<file path="src/rtl/light_manager_mc.sv">
// rtl/light_manager_mc.sv - encoder/button driven multi-channel PWM LED brightness manager
module light_manager_mc #(
   parameter int CLOCK_FREQ_MHZ   = 100,
   parameter int DEBOUNCE_US      = 1,
   parameter int PWM_VALUE_SIZE   = 8,
   parameter int BRIGHTNESS_INC   = 10,
   parameter int CHANNELS         = 4,
   parameter int RESET_BRIGHTNESS = 0
) (
   input  logic                        clk_i,
   input  logic                        rst_i,
   input  logic                        a_i,
   input  logic                        b_i,
   input  logic                        btn_i,
   output logic [CHANNELS-1:0]         leds_o,
   output logic [$clog2(CHANNELS)-1:0] sel_o,
   output logic [PWM_VALUE_SIZE-1:0]   brightness_o
);

   localparam int W      = PWM_VALUE_SIZE;
   localparam int SEL_W  = $clog2(CHANNELS);
   localparam int N      = CLOCK_FREQ_MHZ * DEBOUNCE_US;
   localparam int CNT_W  = (N > 1) ? $clog2(N) : 1;
   localparam logic [CNT_W-1:0] CNT_LAST = CNT_W'(N - 1);
   localparam logic [W-1:0]     B_MAX    = '1;
   localparam logic [W-1:0]     B_INC    = W'(BRIGHTNESS_INC);
   localparam logic [W-1:0]     B_RST    = W'(RESET_BRIGHTNESS);
   localparam logic             LED_RST  = (RESET_BRIGHTNESS > 0);

   typedef enum logic [2:0] {S_IDLE, S_R1, S_R2, S_R3, S_L1, S_L2, S_L3} state_t;

   // index 0 = A, 1 = B, 2 = button
   logic [2:0]       r_meta, r_sync, r_prev, r_deb;
   logic [CNT_W-1:0] r_cnt [3];
   logic             r_btn_prev;
   state_t           r_state, w_state_nxt;
   logic             w_inc, w_dec, w_btn_rise;
   logic [1:0]       w_ab;
   logic [W-1:0]     r_bright [CHANNELS];
   logic [SEL_W-1:0] r_sel;
   logic [W-1:0]     r_pwm_cnt;
   logic [CHANNELS-1:0] r_leds;
   logic [W-1:0]     w_cur, w_inc_val, w_dec_val;
   logic [W:0]       w_sum;

   assign w_ab       = {r_deb[0], r_deb[1]};
   assign w_btn_rise = r_deb[2] & ~r_btn_prev;
   assign w_cur      = r_bright[r_sel];
   assign w_sum      = {1'b0, w_cur} + {1'b0, B_INC};
   assign w_inc_val  = (w_sum > {1'b0, B_MAX}) ? B_MAX : w_sum[W-1:0];
   assign w_dec_val  = (w_cur < B_INC) ? '0 : (w_cur - B_INC);

   // two-flop synchronisers and per-input debounce; a changing or already-accepted input keeps the counter at zero
   always_ff @(posedge clk_i) begin
      if (rst_i) begin
         r_meta     <= 3'b011;
         r_sync     <= 3'b011;
         r_prev     <= 3'b011;
         r_deb      <= 3'b011;
         r_btn_prev <= 1'b0;
         for (int i = 0; i < 3; i++) r_cnt[i] <= '0;
      end else begin
         r_meta     <= {btn_i, b_i, a_i};
         r_sync     <= r_meta;
         r_prev     <= r_sync;
         r_btn_prev <= r_deb[2];
         for (int i = 0; i < 3; i++) begin
            if (r_sync[i] == r_deb[i] || r_sync[i] != r_prev[i]) begin
               r_cnt[i] <= '0;
            end else if (r_cnt[i] == CNT_LAST) begin
               r_deb[i] <= r_sync[i];
               r_cnt[i] <= '0;
            end else begin
               r_cnt[i] <= r_cnt[i] + 1'b1;
            end
         end
      end
   end

   // quadrature decoder state register
   always_ff @(posedge clk_i) begin
      if (rst_i) r_state <= S_IDLE;
      else       r_state <= w_state_nxt;
   end

   // quadrature next state; inc/dec only on the last step of a full detent back to 11
   always_comb begin
      w_state_nxt = r_state;
      w_inc       = 1'b0;
      w_dec       = 1'b0;
      case (r_state)
         S_IDLE: if (w_ab == 2'b01) w_state_nxt = S_R1;
                 else if (w_ab == 2'b10) w_state_nxt = S_L1;
         S_R1:   if (w_ab == 2'b00) w_state_nxt = S_R2;
                 else if (w_ab == 2'b11) w_state_nxt = S_IDLE;
         S_R2:   if (w_ab == 2'b10) w_state_nxt = S_R3;
                 else if (w_ab == 2'b01) w_state_nxt = S_R1;
         S_R3:   if (w_ab == 2'b11) begin w_state_nxt = S_IDLE; w_inc = 1'b1; end
                 else if (w_ab == 2'b00) w_state_nxt = S_R2;
         S_L1:   if (w_ab == 2'b00) w_state_nxt = S_L2;
                 else if (w_ab == 2'b11) w_state_nxt = S_IDLE;
         S_L2:   if (w_ab == 2'b01) w_state_nxt = S_L3;
                 else if (w_ab == 2'b10) w_state_nxt = S_L1;
         S_L3:   if (w_ab == 2'b11) begin w_state_nxt = S_IDLE; w_dec = 1'b1; end
                 else if (w_ab == 2'b00) w_state_nxt = S_L2;
         default: w_state_nxt = S_IDLE;
      endcase
   end

   // brightness of the current selection and selection advance; both use the pre-edge selection
   always_ff @(posedge clk_i) begin
      if (rst_i) begin
         r_sel <= '0;
         for (int k = 0; k < CHANNELS; k++) r_bright[k] <= B_RST;
      end else begin
         if (w_inc)      r_bright[r_sel] <= w_inc_val;
         else if (w_dec) r_bright[r_sel] <= w_dec_val;
         if (w_btn_rise) r_sel <= (r_sel == SEL_W'(CHANNELS - 1)) ? '0 : r_sel + 1'b1;
      end
   end

   // shared PWM counter over 0..2^W-2 so that full-scale brightness is a constant high
   always_ff @(posedge clk_i) begin
      if (rst_i) begin
         r_pwm_cnt <= '0;
         r_leds    <= {CHANNELS{LED_RST}};
      end else begin
         r_pwm_cnt <= (r_pwm_cnt == B_MAX - 1'b1) ? '0 : r_pwm_cnt + 1'b1;
         for (int k = 0; k < CHANNELS; k++) r_leds[k] <= (r_pwm_cnt < r_bright[k]);
      end
   end

   assign leds_o       = r_leds;
   assign sel_o        = r_sel;
   assign brightness_o = w_cur;

endmodule

</file>
<file path="config.mk">
export PLATFORM = ihp-sg13g2
export DESIGN_NAME = light_manager_mc
export DESIGN_NICKNAME = d
export VERILOG_FILES = /design/src/rtl/light_manager_mc.sv
export SDC_FILE = /design/constraint.sdc
export NUM_CORES = 1
export LEC_CHECK = 0
export BUFFER_PORTS_ARGS = -buffer_cell sg13g2_buf_2
export CELL_PAD_IN_SITES_DETAIL_PLACEMENT = 1
export CELL_PAD_IN_SITES_GLOBAL_PLACEMENT = 1
export CORE_MARGIN = 18
export CORE_UTILIZATION = 45
export CTS_BUF_LIST = sg13g2_buf_8 sg13g2_buf_16
export CTS_CLUSTER_SIZE = 4
export DETAILED_ROUTE_END_ITERATION = 8
export GPL_TIMING_DRIVEN = 0
export HOLD_SLACK_MARGIN = 0.1
export PLACE_DENSITY = 0.86
export SLEW_MARGIN = 20
export SYNTH_ARGS = -nofsm -noshare
export SYNTH_HDL_FRONTEND = slang
export SYNTH_SLANG_ARGS = --single-unit
</file>
<file path="constraint.sdc">
create_clock -name clk_i -period 1.4 [get_ports clk_i]
set_input_delay 0.14 -clock clk_i [delete_from_list [all_inputs] [get_ports clk_i]]
set_output_delay 0.14 -clock clk_i [all_outputs]
set_load 0.005 [all_outputs]
</file>
# == Word level (Yosys, flattened, before mapping) ==
# Memory sizes are Yosys's and may differ from the RTL's. A register that Yosys moved wholly into a read port is not among the register bits.
# Index checks and enable logic that the tools add are counted.
# Widths: inputs -> output; s select.
# totals
output_inout_bits,14
ff_bits,30
memories,2
ram_bits,53
input_bits,5
# memory_table
name,words,width,rd,rd_clocked_by_memory_dff,wr,line,rtl
r_bright,4,8,5,1,4,39,logic [W-1:0] r_bright [CHANNELS];
r_cnt,3,7,3,0,3,34,logic [CNT_W-1:0] r_cnt [3];
# classes
n_eq_ne,23
n_mux,76
addsub,7
order_cmp,6
n_bitwise,15
n_reduce_logical,11
# ops
cell,count
$mux 7,9
$mux 1,46
$mux 3,12
$lt 8x8->1,4
$mux 8,4
$add 7x1->7 const B,3
$eq 7x7->1 const B,3
$pmux 3 s7,1
$or 1x1->1,10
$add 8x4->9 const B,1
$eq 3x3->1 const B,3
$gt 9x8->1 const B,1
$ne 3x3->1 const B,3
$add 8x1->8 const B,1
$eq 8x8->1 const B,1
$lt 8x4->1 const B,1
$mux 2,4
$reduce_or 8->1,1
$sub 8x4->8 const B,1
$eq 2x2->1 const B,3
$eq 3x2->1 const B,2
$reduce_and 2->1,3
$not 1->1,4
$eq 1x1->1,3
10 further kinds,14

# == Logic depth before layout (Yosys ltp) ==
# Gate-level depths: netlist of run 1.
# depth
depth_word,10
ltp_mapped,10
ltp_nobuf,7

# == Worst setup path before layout of run 1 ==
# Ideal clock, no wire load.
# synth_timing
path_kind,reg2reg
from,reg (tool-made name)
to,mem r_bright[2][3] in the netlist's numbering
path_slack_ns,-0.037
arrival_time_ns,1.319
required_time_ns,1.282
path_stages_with_launch,10
setup_time_ns,0.118
cell_sequence,dfrbpq_1 buf_16 mux4_1 buf_8 a21o_2 nand4_1 nor2_2 nor2_1 a221oi_1 a21o_1
# synth_rtl
item,line
"end, declared",39

==> impl_metrics.csv, run 1 <==
group,metric,value,unit
drt,wl_metal4,2590,um
sta,slew_viol_final,0,
critical_path,slowest_delay,290,ps
power_and_ir_drop,pwr-share-seq,0.547,
synthesis,synth_area_per_cell,15.9,sq um
clock_tree,cts.sinks,85,
sta,max_freq,551,MHz
drt,wl_per_cell,31.1,um
grt,grt_pass1_vias,4639,
critical_path,crit_type,"flop to flop",
critical_path,cp.arrival,1990,ps
drt,drt_iter0_drc,539,
critical_path,crit_cells,12,
critical_path,critPathLaunchType,"flop",
floorplanning,pin_count,19,
critical_path,rrSetupSlack,-410,ps
critical_path,cp_max_fo,7,
power_and_ir_drop,p_switching,962,uW
status,violations,"max-fanout violations, negative setup slack",
synthesis,synth_area,8870,sq um
sta,period_minus_slack,1810,ps
drt,dr.pass1.iters,4,
sta,setup_violations,32,
floorplanning,die_h,176,um
grt,grt_antenna_before_repair,0,
floorplanning,die_area,31100,sq um
critical_path,r2r-end,"r_bright[3][4]$_DFFE_PP_",
grt,gr-total-overflow,0,
floorplanning,coreArea,19100,sq um
floorplanning,tap_cells,0,
power_and_ir_drop,ir_worst_vdd,0.00857,V
critical_path,endpoint_kind,"flop",
drt,drt.antenna.violating_nets,0,
status,outcome,"finished, violations left",
drt,detail_route.wirelength.metal2,12700,um
critical_path,path_cells,"buf_16 > mux4_1 > buf_8 > buf_16 > o21ai_1 > buf_2 > xnor2_1 > a22oi_1 > nand4_1 > buf_4 > a22oi_1 > inv_1",
drt,drt-vias-per-instance,6.47,
clock_tree,clkTransAtPathRegs,30,ps
sta,finalWorstSetupSlack,-414,ps
drt,drc_errors,0,
power_and_ir_drop,p_per_area,519,nW/um^2
sta,finalSetupTns,-9120,ps
synthesis,synth-seq-area-share,0.469,
synthesis,yosys_warnings,1,
critical_path,worst-path-buf-inv,6,
sta,tightestPinTransition,350,ps
sta,whs,266,ps
clock_tree,cts_tree,"done",
power_and_ir_drop,leakagePower,0.456,uW
floorplanning,start_util,0.465,
critical_path,crit_family,"buffers and inverters",
sta,hold_viol,0,
floorplanning,rows,36,
clock_tree,htreeDepth,4,
grt,grt_max_degree,17,
power_and_ir_drop,power_frac_comb,0.023,
synthesis,synth-seq-cells,85,
sta,skew,8.19,ps
critical_path,ff2ff_path_depth,12,
power_and_ir_drop,intPower,5060,uW
power_and_ir_drop,power_frac_clock,0.429,
clock_tree,clkLatencyLatePin,300,ps
layout,area_growth_syn_to_layout,30.9,%
sta,rsz0062_at_grt,"yes",
floorplanning,die_w,176,um
place,place.port_buffers,17,
synthesis,ys_types,34,
synthesis,syn_inst,558,
drt,drt-total-wl,23800,um
place,place.detailed.hpwl,14300,um
place,globalplace.congestion,0.454,
drt,dr_wl_metal3,8430,um
sta,fanout_violations,1,
drt,route.vias.total,4948,
critical_path,worstPathRequired,1570,ps
layout,antennaDiodeCount,0,
grt,track_usage,0.0962,
sta,fin_crit_sh,1.30,
sta,maxSlewHeadroom,0.860,
run,maxCapViolCount,0,
layout,drive_gt1_frac,0.167,
power_and_ir_drop,swShare,0.160,
critical_path,crit_path_end,"r_bright[3][4]$_DFFE_PP_",
clock_tree,cts_made_buffers,17,
critical_path,cp_slowest_cell,"mux4_1",
layout,nets,761,
hold_path,min_path_type,"flop to flop",
clock_tree,clockBufferDepth,2,
grt,grt_first_pass_wirelength,33700,um
clock_tree,root_buffer,"buf_8",
place,pre_cts_slack,-703,ps
-- Yosys cell counts, drive strengths merged --
| library cell | n | share of area |
|---|---|---|
| dfrbpq | 85 | 0.47 |
| a21o | 8 | 0.012 |
| or2 | 8 | 0.0082 |
| o21ai | 64 | 0.065 |
| mux4 | 8 | 0.034 |
| mux2 | 7 | 0.014 |
| nand2 | 31 | 0.025 |
| xnor2 | 20 | 0.033 |
| tiehi | 1 | 0.00082 |
| nand4 | 9 | 0.011 |
| a21oi | 20 | 0.020 |
| and2 | 11 | 0.011 |
| nor2b | 35 | 0.036 |
| or3 | 6 | 0.0086 |
| nand2b | 20 | 0.021 |
| nand3b | 4 | 0.0057 |
| nand3 | 28 | 0.029 |
| inv | 32 | 0.020 |
| nor3 | 23 | 0.025 |
| a22oi | 10 | 0.012 |
| nor4 | 6 | 0.0074 |
| nor2 | 57 | 0.047 |
| and4 | 2 | 0.0033 |
| buf | 43 | 0.048 |
| a221oi | 9 | 0.015 |
| xor2 | 11 | 0.018 |
-- logic make-up (layout without fill, tap and decap cells) --
group / count (synthesis) / in the layout / synth area share
AND/OR/NAND/NOR: 240 / 240 / 0.238
AO/OA/AOI/OAI: 111 / 111 / 0.125
flip-flops: 85 / 85 / 0.469
buffers and inverters: 75 / 198 / 0.0675
XOR/XNOR: 31 / 31 / 0.0507
multiplexers: 15 / 15 / 0.0487
other: 1 / 85 / 0.000818
-- worst min-delay path by stage --
stage	depth (start not counted)	to	startpoint	slack, ps
2_1_floorplan	1	r_meta[2]$_SDFF_PP0_	btn_i	230
3_3_place_gp	1	r_sync[2]$_SDFF_PP0_	r_meta[2]$_SDFF_PP0_	250
3_5_place_dp	1	r_sync[2]$_SDFF_PP0_	r_meta[2]$_SDFF_PP0_	250
4_1_cts	4	r_bright[0][1]$_SDFFCE_PN0P_	rst_i	200
5_1_grt	1	r_cnt[0][0]$_SDFF_PN0_	r_cnt[0][0]$_SDFF_PN0_	290
6_report	1	r_sync[2]$_SDFF_PP0_	r_meta[2]$_SDFF_PP0_	270
-- stage by stage --
step | std cells | instance area (sq um) | power (uW) | utilization
after floorplan | 642 | 9480 | 3400 | -
after global placement | 659 | 9640 | 3420 | 0.505
after global routing | 765 | 11600 | 6180 | 0.609
after CTS | 747 | 11200 | 6010 | 0.589
after detailed placement | 685 | 9830 | 3440 | 0.515
final | 765 | 11600 | 6020 | 0.609
-- layer usage --
layer   share of wire  track usage
Metal2           0.54        0.274
Metal3           0.35        0.122
Metal4           0.11      0.00741
Metal5         0.0012            0
-- layout by cell type (no fill, tap or decap), types with 11 or more instances in the layout --
cell type	n
a21oi_1	13
buf_1	66
buf_16	20
buf_2	40
buf_8	16
dfrbpq_1	84
inv_1	39
nand2_1	22
nand2b_1	19
nand3_1	28
nor2_1	47
nor2b_1	35
nor3_1	19
o21ai_1	64
tiehi	85
xnor2_1	20
xor2_1	11
-- power groups by stage --
stage / Combinational, uW / Sequential, uW / Clock [uW]
final: 141 / 3300 / 2590
after global routing: 156 / 3300 / 2730
after CTS: 125 / 3290 / 2590
after detailed placement: 115 / 3320 / 0
after global placement: 104 / 3320 / 0
after floorplan: 81.6 / 3320 / 0
-- sequential cells by signal, summed over array words and instances, names as in the netlist, named ones only --
signal,count
r_state,3
sel_o,2
r_cnt,21
r_meta,3
r_pwm_cnt,8
r_btn_prev,1
leds_o,4
r_prev,3
r_deb,3
r_bright,32
r_sync,3
-- area by class of cell --
type	instances	area (sq um)
plain buffers	41	459
clock buffers	17	749
clock inverters	11	59.9
fillers	1273	7460
inverters	32	189
multi-input cells	397	4270
flip-flops and latches	85	4170
tie cells	85	617
repair buffers	97	1110
-- timing repair --
action	in CTS	in global routing
endpoints found under the setup margin	36	35
cloned	0	0
hold buffers	3	0
pin swaps	21	34
gates resized for setup	62	26
setup buffers	31	20
hold endpoints to repair	3	0
Note: power is estimated with default switching activity, not from simulation.
==> run 2, diff against run 1 <==
BUFFER_PORTS_ARGS = unset   (was -buffer_cell sg13g2_buf_2)
DONT_BUFFER_PORTS = 1   (was unset)
PLACE_DENSITY = 0.85   (was 0.86)
==> run 2 against run 1 <==
  * Non-clock buffer count is 18 lower
  * Power about the same
  * Count of clock-buffer cells in the layout did not move
  * Combinational power about the same
  * Largest cell class unchanged
  * Clock skew is 5.6 ps lower
  * The flow still finishes with violations (max-fanout violations, negative setup slack)
  * Critical path type unchanged
  * Critical path depth unchanged
  * Hold slack worse by 3.7 ps
  * Critical endpoint unchanged
  * Flip-flop and latch count unchanged
  * Wire length shrank 2.0%
  * Final cell count down 1.8%
  * Cell area is 1.6% lower
  * Highest routed layer unchanged
==> impl_metrics.csv, run 2 (synthesized netlist as in run 1, its figures left out) <==
group,metric,value,unit
grt,gr-total-overflow,0,
floorplanning,tap_cells,0,
grt,metal2_usage,0.256,
grt,grt_antenna_before_repair,0,
critical_path,slowest_delay,300,ps
clock_tree,root_buffer,"buf_8",
drt,drt-vias-per-instance,6.35,
grt,grt_pass1_vias,4705,
critical_path,path_cells,"buf_16 > mux4_1 > buf_1 > o21ai_1 > buf_2 > buf_1 > xnor2_1 > a22oi_1 > nand4_1 > buf_4 > a22oi_1 > inv_1",
clock_tree,cts_made_buffers,17,
drt,drt.antenna.violating_nets,0,
clock_tree,cts_tree,"done",
floorplanning,start_util,0.465,
drt,drt-total-wl,23300,um
drt,route.vias.total,4766,
sta,finalWorstSetupSlack,-364,ps
floorplanning,coreArea,19100,sq um
sta,fin_crit_sh,1.26,
place,globalplace.congestion,0.456,
grt,top_usage_layer,"Metal2",
sta,period_minus_slack,1760,ps
layout,antennaDiodeCount,0,
critical_path,cp_max_fo,5,
clock_tree,clkTransAtPathRegs,30,ps
floorplanning,pin_count,19,
power_and_ir_drop,p_per_area,527,nW/um^2
grt,grt_util_metal4,0.00494,
place,place.port_buffers,0,
sta,tightestPinTransition,276,ps
sta,whs,262,ps
status,violations,"max-fanout violations, negative setup slack",
layout,top_regs,"r_bright (32), r_cnt (21), r_pwm_cnt (8)",
floorplanning,rows,36,
clock_tree,cts.sinks,85,
drt,wl_per_cell,31.0,um
critical_path,endpoint_kind,"flop",
grt,use_metal3,0.126,
power_and_ir_drop,finalPower,6030,uW
clock_tree,clockBufferDepth,2,
layout,layout_common_cells,"85 x tiehi, 83 x dfrbpq_1, 68 x buf_1, 64 x o21ai_1, 48 x nor2_1",
place,pre_cts_slack,-659,ps
critical_path,cp_slowest_cell,"mux4_1",
floorplanning,die_w,176,um
power_and_ir_drop,leakagePower,0.467,uW
drt,dr.pass1.iters,5,
critical_path,worst-path-buf-inv,6,
clock_tree,clkLatencyLatePin,290,ps
critical_path,crit_type,"flop to flop",
hold_path,min_path_type,"flop to flop",
place,place.detailed.hpwl,14300,um
power_and_ir_drop,ir_worst_vdd,0.00869,V
drt,drt_iter0_drc,454,
critical_path,crit_family,"buffers and inverters",
status,outcome,"finished, violations left",
run,maxCapViolCount,0,
layout,area_growth_syn_to_layout,28.8,%
sta,fanout_violations,1,
sta,max_freq,567,MHz
layout,regMostFlops,"r_bright",
layout,largest_reg_flops,32,
layout,final_common_cell,"tiehi",
sta,setup_violations,33,
grt,grt_first_pass_wirelength,32800,um
sta,skew,2.63,ps
critical_path,cp.arrival,1940,ps
drt,drc_errors,0,
clock_tree,htreeDepth,4,
floorplanning,die_area,31100,sq um
layout,drive_gt1_frac,0.138,
grt,grt_max_degree,17,
sta,hold_viol,0,
layout,nets,743,
floorplanning,die_h,176,um
critical_path,critPathLaunchType,"flop",
grt,track_usage,0.0926,
sta,rsz0062_at_grt,"yes",
sta,maxSlewHeadroom,0.890,
critical_path,worstPathRequired,1580,ps
sta,slew_viol_final,0,
run 2: cell count changes in the layout (fill, tap and decap cells not counted), moves of 3 or more:
cell / change
buf_4: +4
inv_1: +6
buf_8: -3
buf_2: -21
run 2: power by group:
| part | internal [uW] | switching [uW] | total [uW] |
|---|---|---|---|
| Sequential | 3280 | 11.0 | 3290 |
| Clock | 1740 | 853 | 2590 |
| Combinational | 40.7 | 97.1 | 138 |
| Total | 5070 | 961 | 6030 |
run 2: area by class of cell:
class | count | area [sq um]
clock inverter | 15 | 81.6
buffer | 41 | 499
multi-input combinational | 397 | 4250
timing repair buffer | 79 | 884
sequential | 85 | 4170
tie | 85 | 617
clock buffer | 17 | 749
fill | 1251 | 7640
inverter | 32 | 181
run 2: final timing paths:
kind,slack (ps),from,end,cells past startpoint
max,-360,flop,r_bright[3][4]$_DFFE_PP_,12
min,260,r_meta[2]$_SDFF_PP0_,r_sync[2]$_SDFF_PP0_,1
max reg2reg,-360,flop,r_bright[3][4]$_DFFE_PP_,12
min reg2reg,260,r_meta[2]$_SDFF_PP0_,r_sync[2]$_SDFF_PP0_,1
run 2: routing by layer:
metal | vias up | wire length, um | share of wire
Metal3 | 242 | 8330 | 0.36
Metal5 | - | 4 | 0.00017
Metal1 | 2266 | - | -
Metal4 | 4 | 2010 | 0.086
Metal2 | 2254 | 12900 | 0.56
run 2: repair_timing:
action                                  4_1_cts  5_1_grt
setup buffers                                27       24
gates cloned                                  0        0
endpoints found under the setup margin       32       47
pin swaps                                    21       29
endpoints found under the hold margin         3        0
hold buffers                                  3        0
resized for setup                            51       33
run 2: stage by stage:
step | instances | util | TNS (ps) | instance area [sq um]
after floorplan | 642 | - | 0 | 9480
after global placement | 642 | 0.497 | -7650 | 9480
after detailed placement | 668 | 0.507 | -14670 | 9670
after CTS | 730 | 0.580 | -5210 | 11100
after global routing | 751 | 0.599 | -11510 | 11400
final | 751 | 0.599 | -8410 | 11400
==> run 3, diff against run 2 <==
RECOVER_POWER = 100   (was unset)
==> run 3 against run 2 <==
  * The flow still finishes with violations (max-fanout violations, negative setup slack)
  * Setup slack barely moved
  * Non-clock buffer count did not move
  * Cell area barely moved
  * Utilization barely moved
  * First-iteration DRC count did not move
  * Combinational power barely moved
  * Fmax barely moved
  * Clock power barely moved
  * Critical path depth did not move
  * Highest routed layer unchanged
==> impl_metrics.csv, run 3 (synthesized netlist as in run 1, its figures left out) <==
group,metric,value,unit
critical_path,endpoint_kind,"flop",
power_and_ir_drop,finalPower,6030,uW
clock_tree,cts_made_buffers,17,
place,place.detailed.hpwl,14300,um
drt,drc_errors,0,
layout,largest_reg_flops,32,
critical_path,crit_type,"flop to flop",
critical_path,path_cells,"buf_16 > mux4_1 > buf_1 > o21ai_1 > buf_2 > buf_1 > xnor2_1 > a22oi_1 > nand4_1 > buf_4 > a22oi_1 > inv_1",
power_and_ir_drop,p_switching,961,uW
clock_tree,cts.sinks,85,
floorplanning,pin_count,19,
sta,period_minus_slack,1760,ps
grt,grt_max_degree,17,
critical_path,worstPathRequired,1580,ps
place,placedCellCount,668,
floorplanning,die_w,176,um
power_and_ir_drop,swShare,0.159,
drt,wl_per_cell,31.0,um
drt,drt-vias-per-instance,6.34,
floorplanning,rows,36,
power_and_ir_drop,pwr-share-seq,0.547,
layout,antennaDiodeCount,0,
clock_tree,clkLatencyLatePin,290,ps
power_and_ir_drop,p_per_area,527,nW/um^2
drt,drt_iter0_drc,454,
layout,nets,743,
grt,grt_first_pass_wirelength,32800,um
grt,track_usage,0.0926,
sta,finalWorstSetupSlack,-365,ps
sta,skew,2.61,ps
clock_tree,root_buffer,"buf_8",
power_and_ir_drop,power_frac_clock,0.430,
drt,dr_wl_metal3,8320,um
grt,gr-total-overflow,0,
floorplanning,coreArea,19100,sq um
critical_path,cp_max_fo,5,
sta,fin_crit_sh,1.26,
place,globalplace.congestion,0.456,
status,violations,"max-fanout violations, negative setup slack",
critical_path,cp.arrival,1940,ps
sta,fanout_violations,1,
drt,wl_metal4,2010,um
grt,grt_antenna_before_repair,0,
sta,hold_viol,0,
run,maxCapViolCount,0,
layout,top_regs,"r_bright (32), r_cnt (21), r_pwm_cnt (8)",
critical_path,slowest_delay,300,ps
drt,detail_route.wirelength.metal2,12900,um
floorplanning,die_area,31100,sq um
layout,layout_common_cells,"85 x tiehi, 83 x dfrbpq_1, 69 x buf_1, 64 x o21ai_1, 48 x nor2_1",
grt,grt_pass1_vias,4705,
power_and_ir_drop,intPower,5070,uW
drt,drt.antenna.violating_nets,0,
layout,nFillCells,1252,
power_and_ir_drop,leakagePower,0.467,uW
critical_path,worst-path-buf-inv,6,
critical_path,cp_slowest_cell,"mux4_1",
floorplanning,die_h,176,um
clock_tree,cts_tree,"done",
layout,area_growth_syn_to_layout,28.8,%
hold_path,min_path_type,"flop to flop",
drt,dr.pass1.iters,5,
sta,maxSlewHeadroom,0.890,
drt,route.vias.total,4763,
clock_tree,clkTransAtPathRegs,30,ps
sta,setup_violations,33,
layout,multi_input_area,4250,sq um
layout,fin_cells,751,
floorplanning,start_util,0.465,
layout,seq_area,4170,sq um
place,place.port_buffers,0,
sta,slew_viol_final,0,
power_and_ir_drop,power_frac_comb,0.023,
critical_path,critPathLaunchType,"flop",
layout,final_common_cell,"tiehi",
sta,finalSetupTns,-8430,ps
power_and_ir_drop,ir_worst_vdd,0.00869,V
critical_path,crit_family,"buffers and inverters",
floorplanning,tap_cells,0,
layout,regMostFlops,"r_bright",
layout,drive_gt1_frac,0.137,
sta,rsz0062_at_grt,"yes",
drt,drt-total-wl,23300,um
sta,tightestPinTransition,276,ps
clock_tree,clockBufferDepth,2,
status,outcome,"finished, violations left",
clock_tree,htreeDepth,4,
sta,max_freq,567,MHz
-- run 3: changes by cell type in the layout (fill, tap and decap cells not counted) --
| cell | delta |
|---|---|
| buf_1 | +1 |
| buf_2 | -1 |
-- run 3: metrics by stage --
step | setup WS [ps] | area [sq um] | utilization | hold WS, ps
3_3_place_gp | -395 | 9480 | 0.497 | 233
5_1_grt | -467 | 11400 | 0.599 | 279
2_1_floorplan | 12.2 | 9480 | - | 230
3_5_place_dp | -659 | 9670 | 0.507 | 233
6_report | -365 | 11400 | 0.599 | 262
4_1_cts | -215 | 11100 | 0.580 | 262
-- run 3: final cells by class --
type                    count  share of cell area
plain buffers              41              0.0435
clock buffers              17              0.0656
clock inverters            15             0.00715
inverters                  32              0.0159
multi-input cells         397               0.372
flip-flops and latches     85               0.365
tie cells                  85              0.0540
repair buffers             79              0.0773
-- run 3: timing repair --
action / 4_1_cts / 5_1_grt
pin swaps: 21 / 29
resized for setup: 51 / 33
hold buffers: 3 / 0
setup buffers: 27 / 24
setup endpoints to repair: 32 / 47
endpoints found under the hold margin: 3 / 0
-- run 3: path summary, 6_finish.rpt --
| path | start | end | slack, ps | cells past startpoint |
|---|---|---|---|---|
| min | r_meta[2]$_SDFF_PP0_ | r_sync[2]$_SDFF_PP0_ | 260 | 1 |
| max reg2reg | flop | r_bright[3][4]$_DFFE_PP_ | -360 | 12 |
| min reg2reg | r_meta[2]$_SDFF_PP0_ | r_sync[2]$_SDFF_PP0_ | 260 | 1 |
| max | flop | r_bright[3][4]$_DFFE_PP_ | -360 | 12 |
-- run 3: worst register-to-register path: stages (launching register included) --
cell and delay (ps):
dfrbpq_2 200, buf_16 90, mux4_1 300, buf_1 100
o21ai_1 150, buf_2 130, buf_1 80, xnor2_1 80
a22oi_1 100, nand4_1 130, buf_4 130, a22oi_1 100
inv_1 50
-- run 3: layer usage --
layer / GRT usage / up-vias / part of all wire
Metal1: - / 2267 / -
Metal2: 0.256 / 2249 / 0.56
Metal3: 0.126 / 243 / 0.36
Metal4: 0.00494 / 4 / 0.086
Metal5: 0 / - / 0.00017
-- run 3: power groups by stage --
stage	registers, uW	logic [uW]	clock network (uW)
2_1_floorplan	3320	81.6	0
3_3_place_gp	3320	99.4	0
3_5_place_dp	3320	111	0
4_1_cts	3290	118	2590
5_1_grt	3290	151	2730
6_report	3290	138	2590
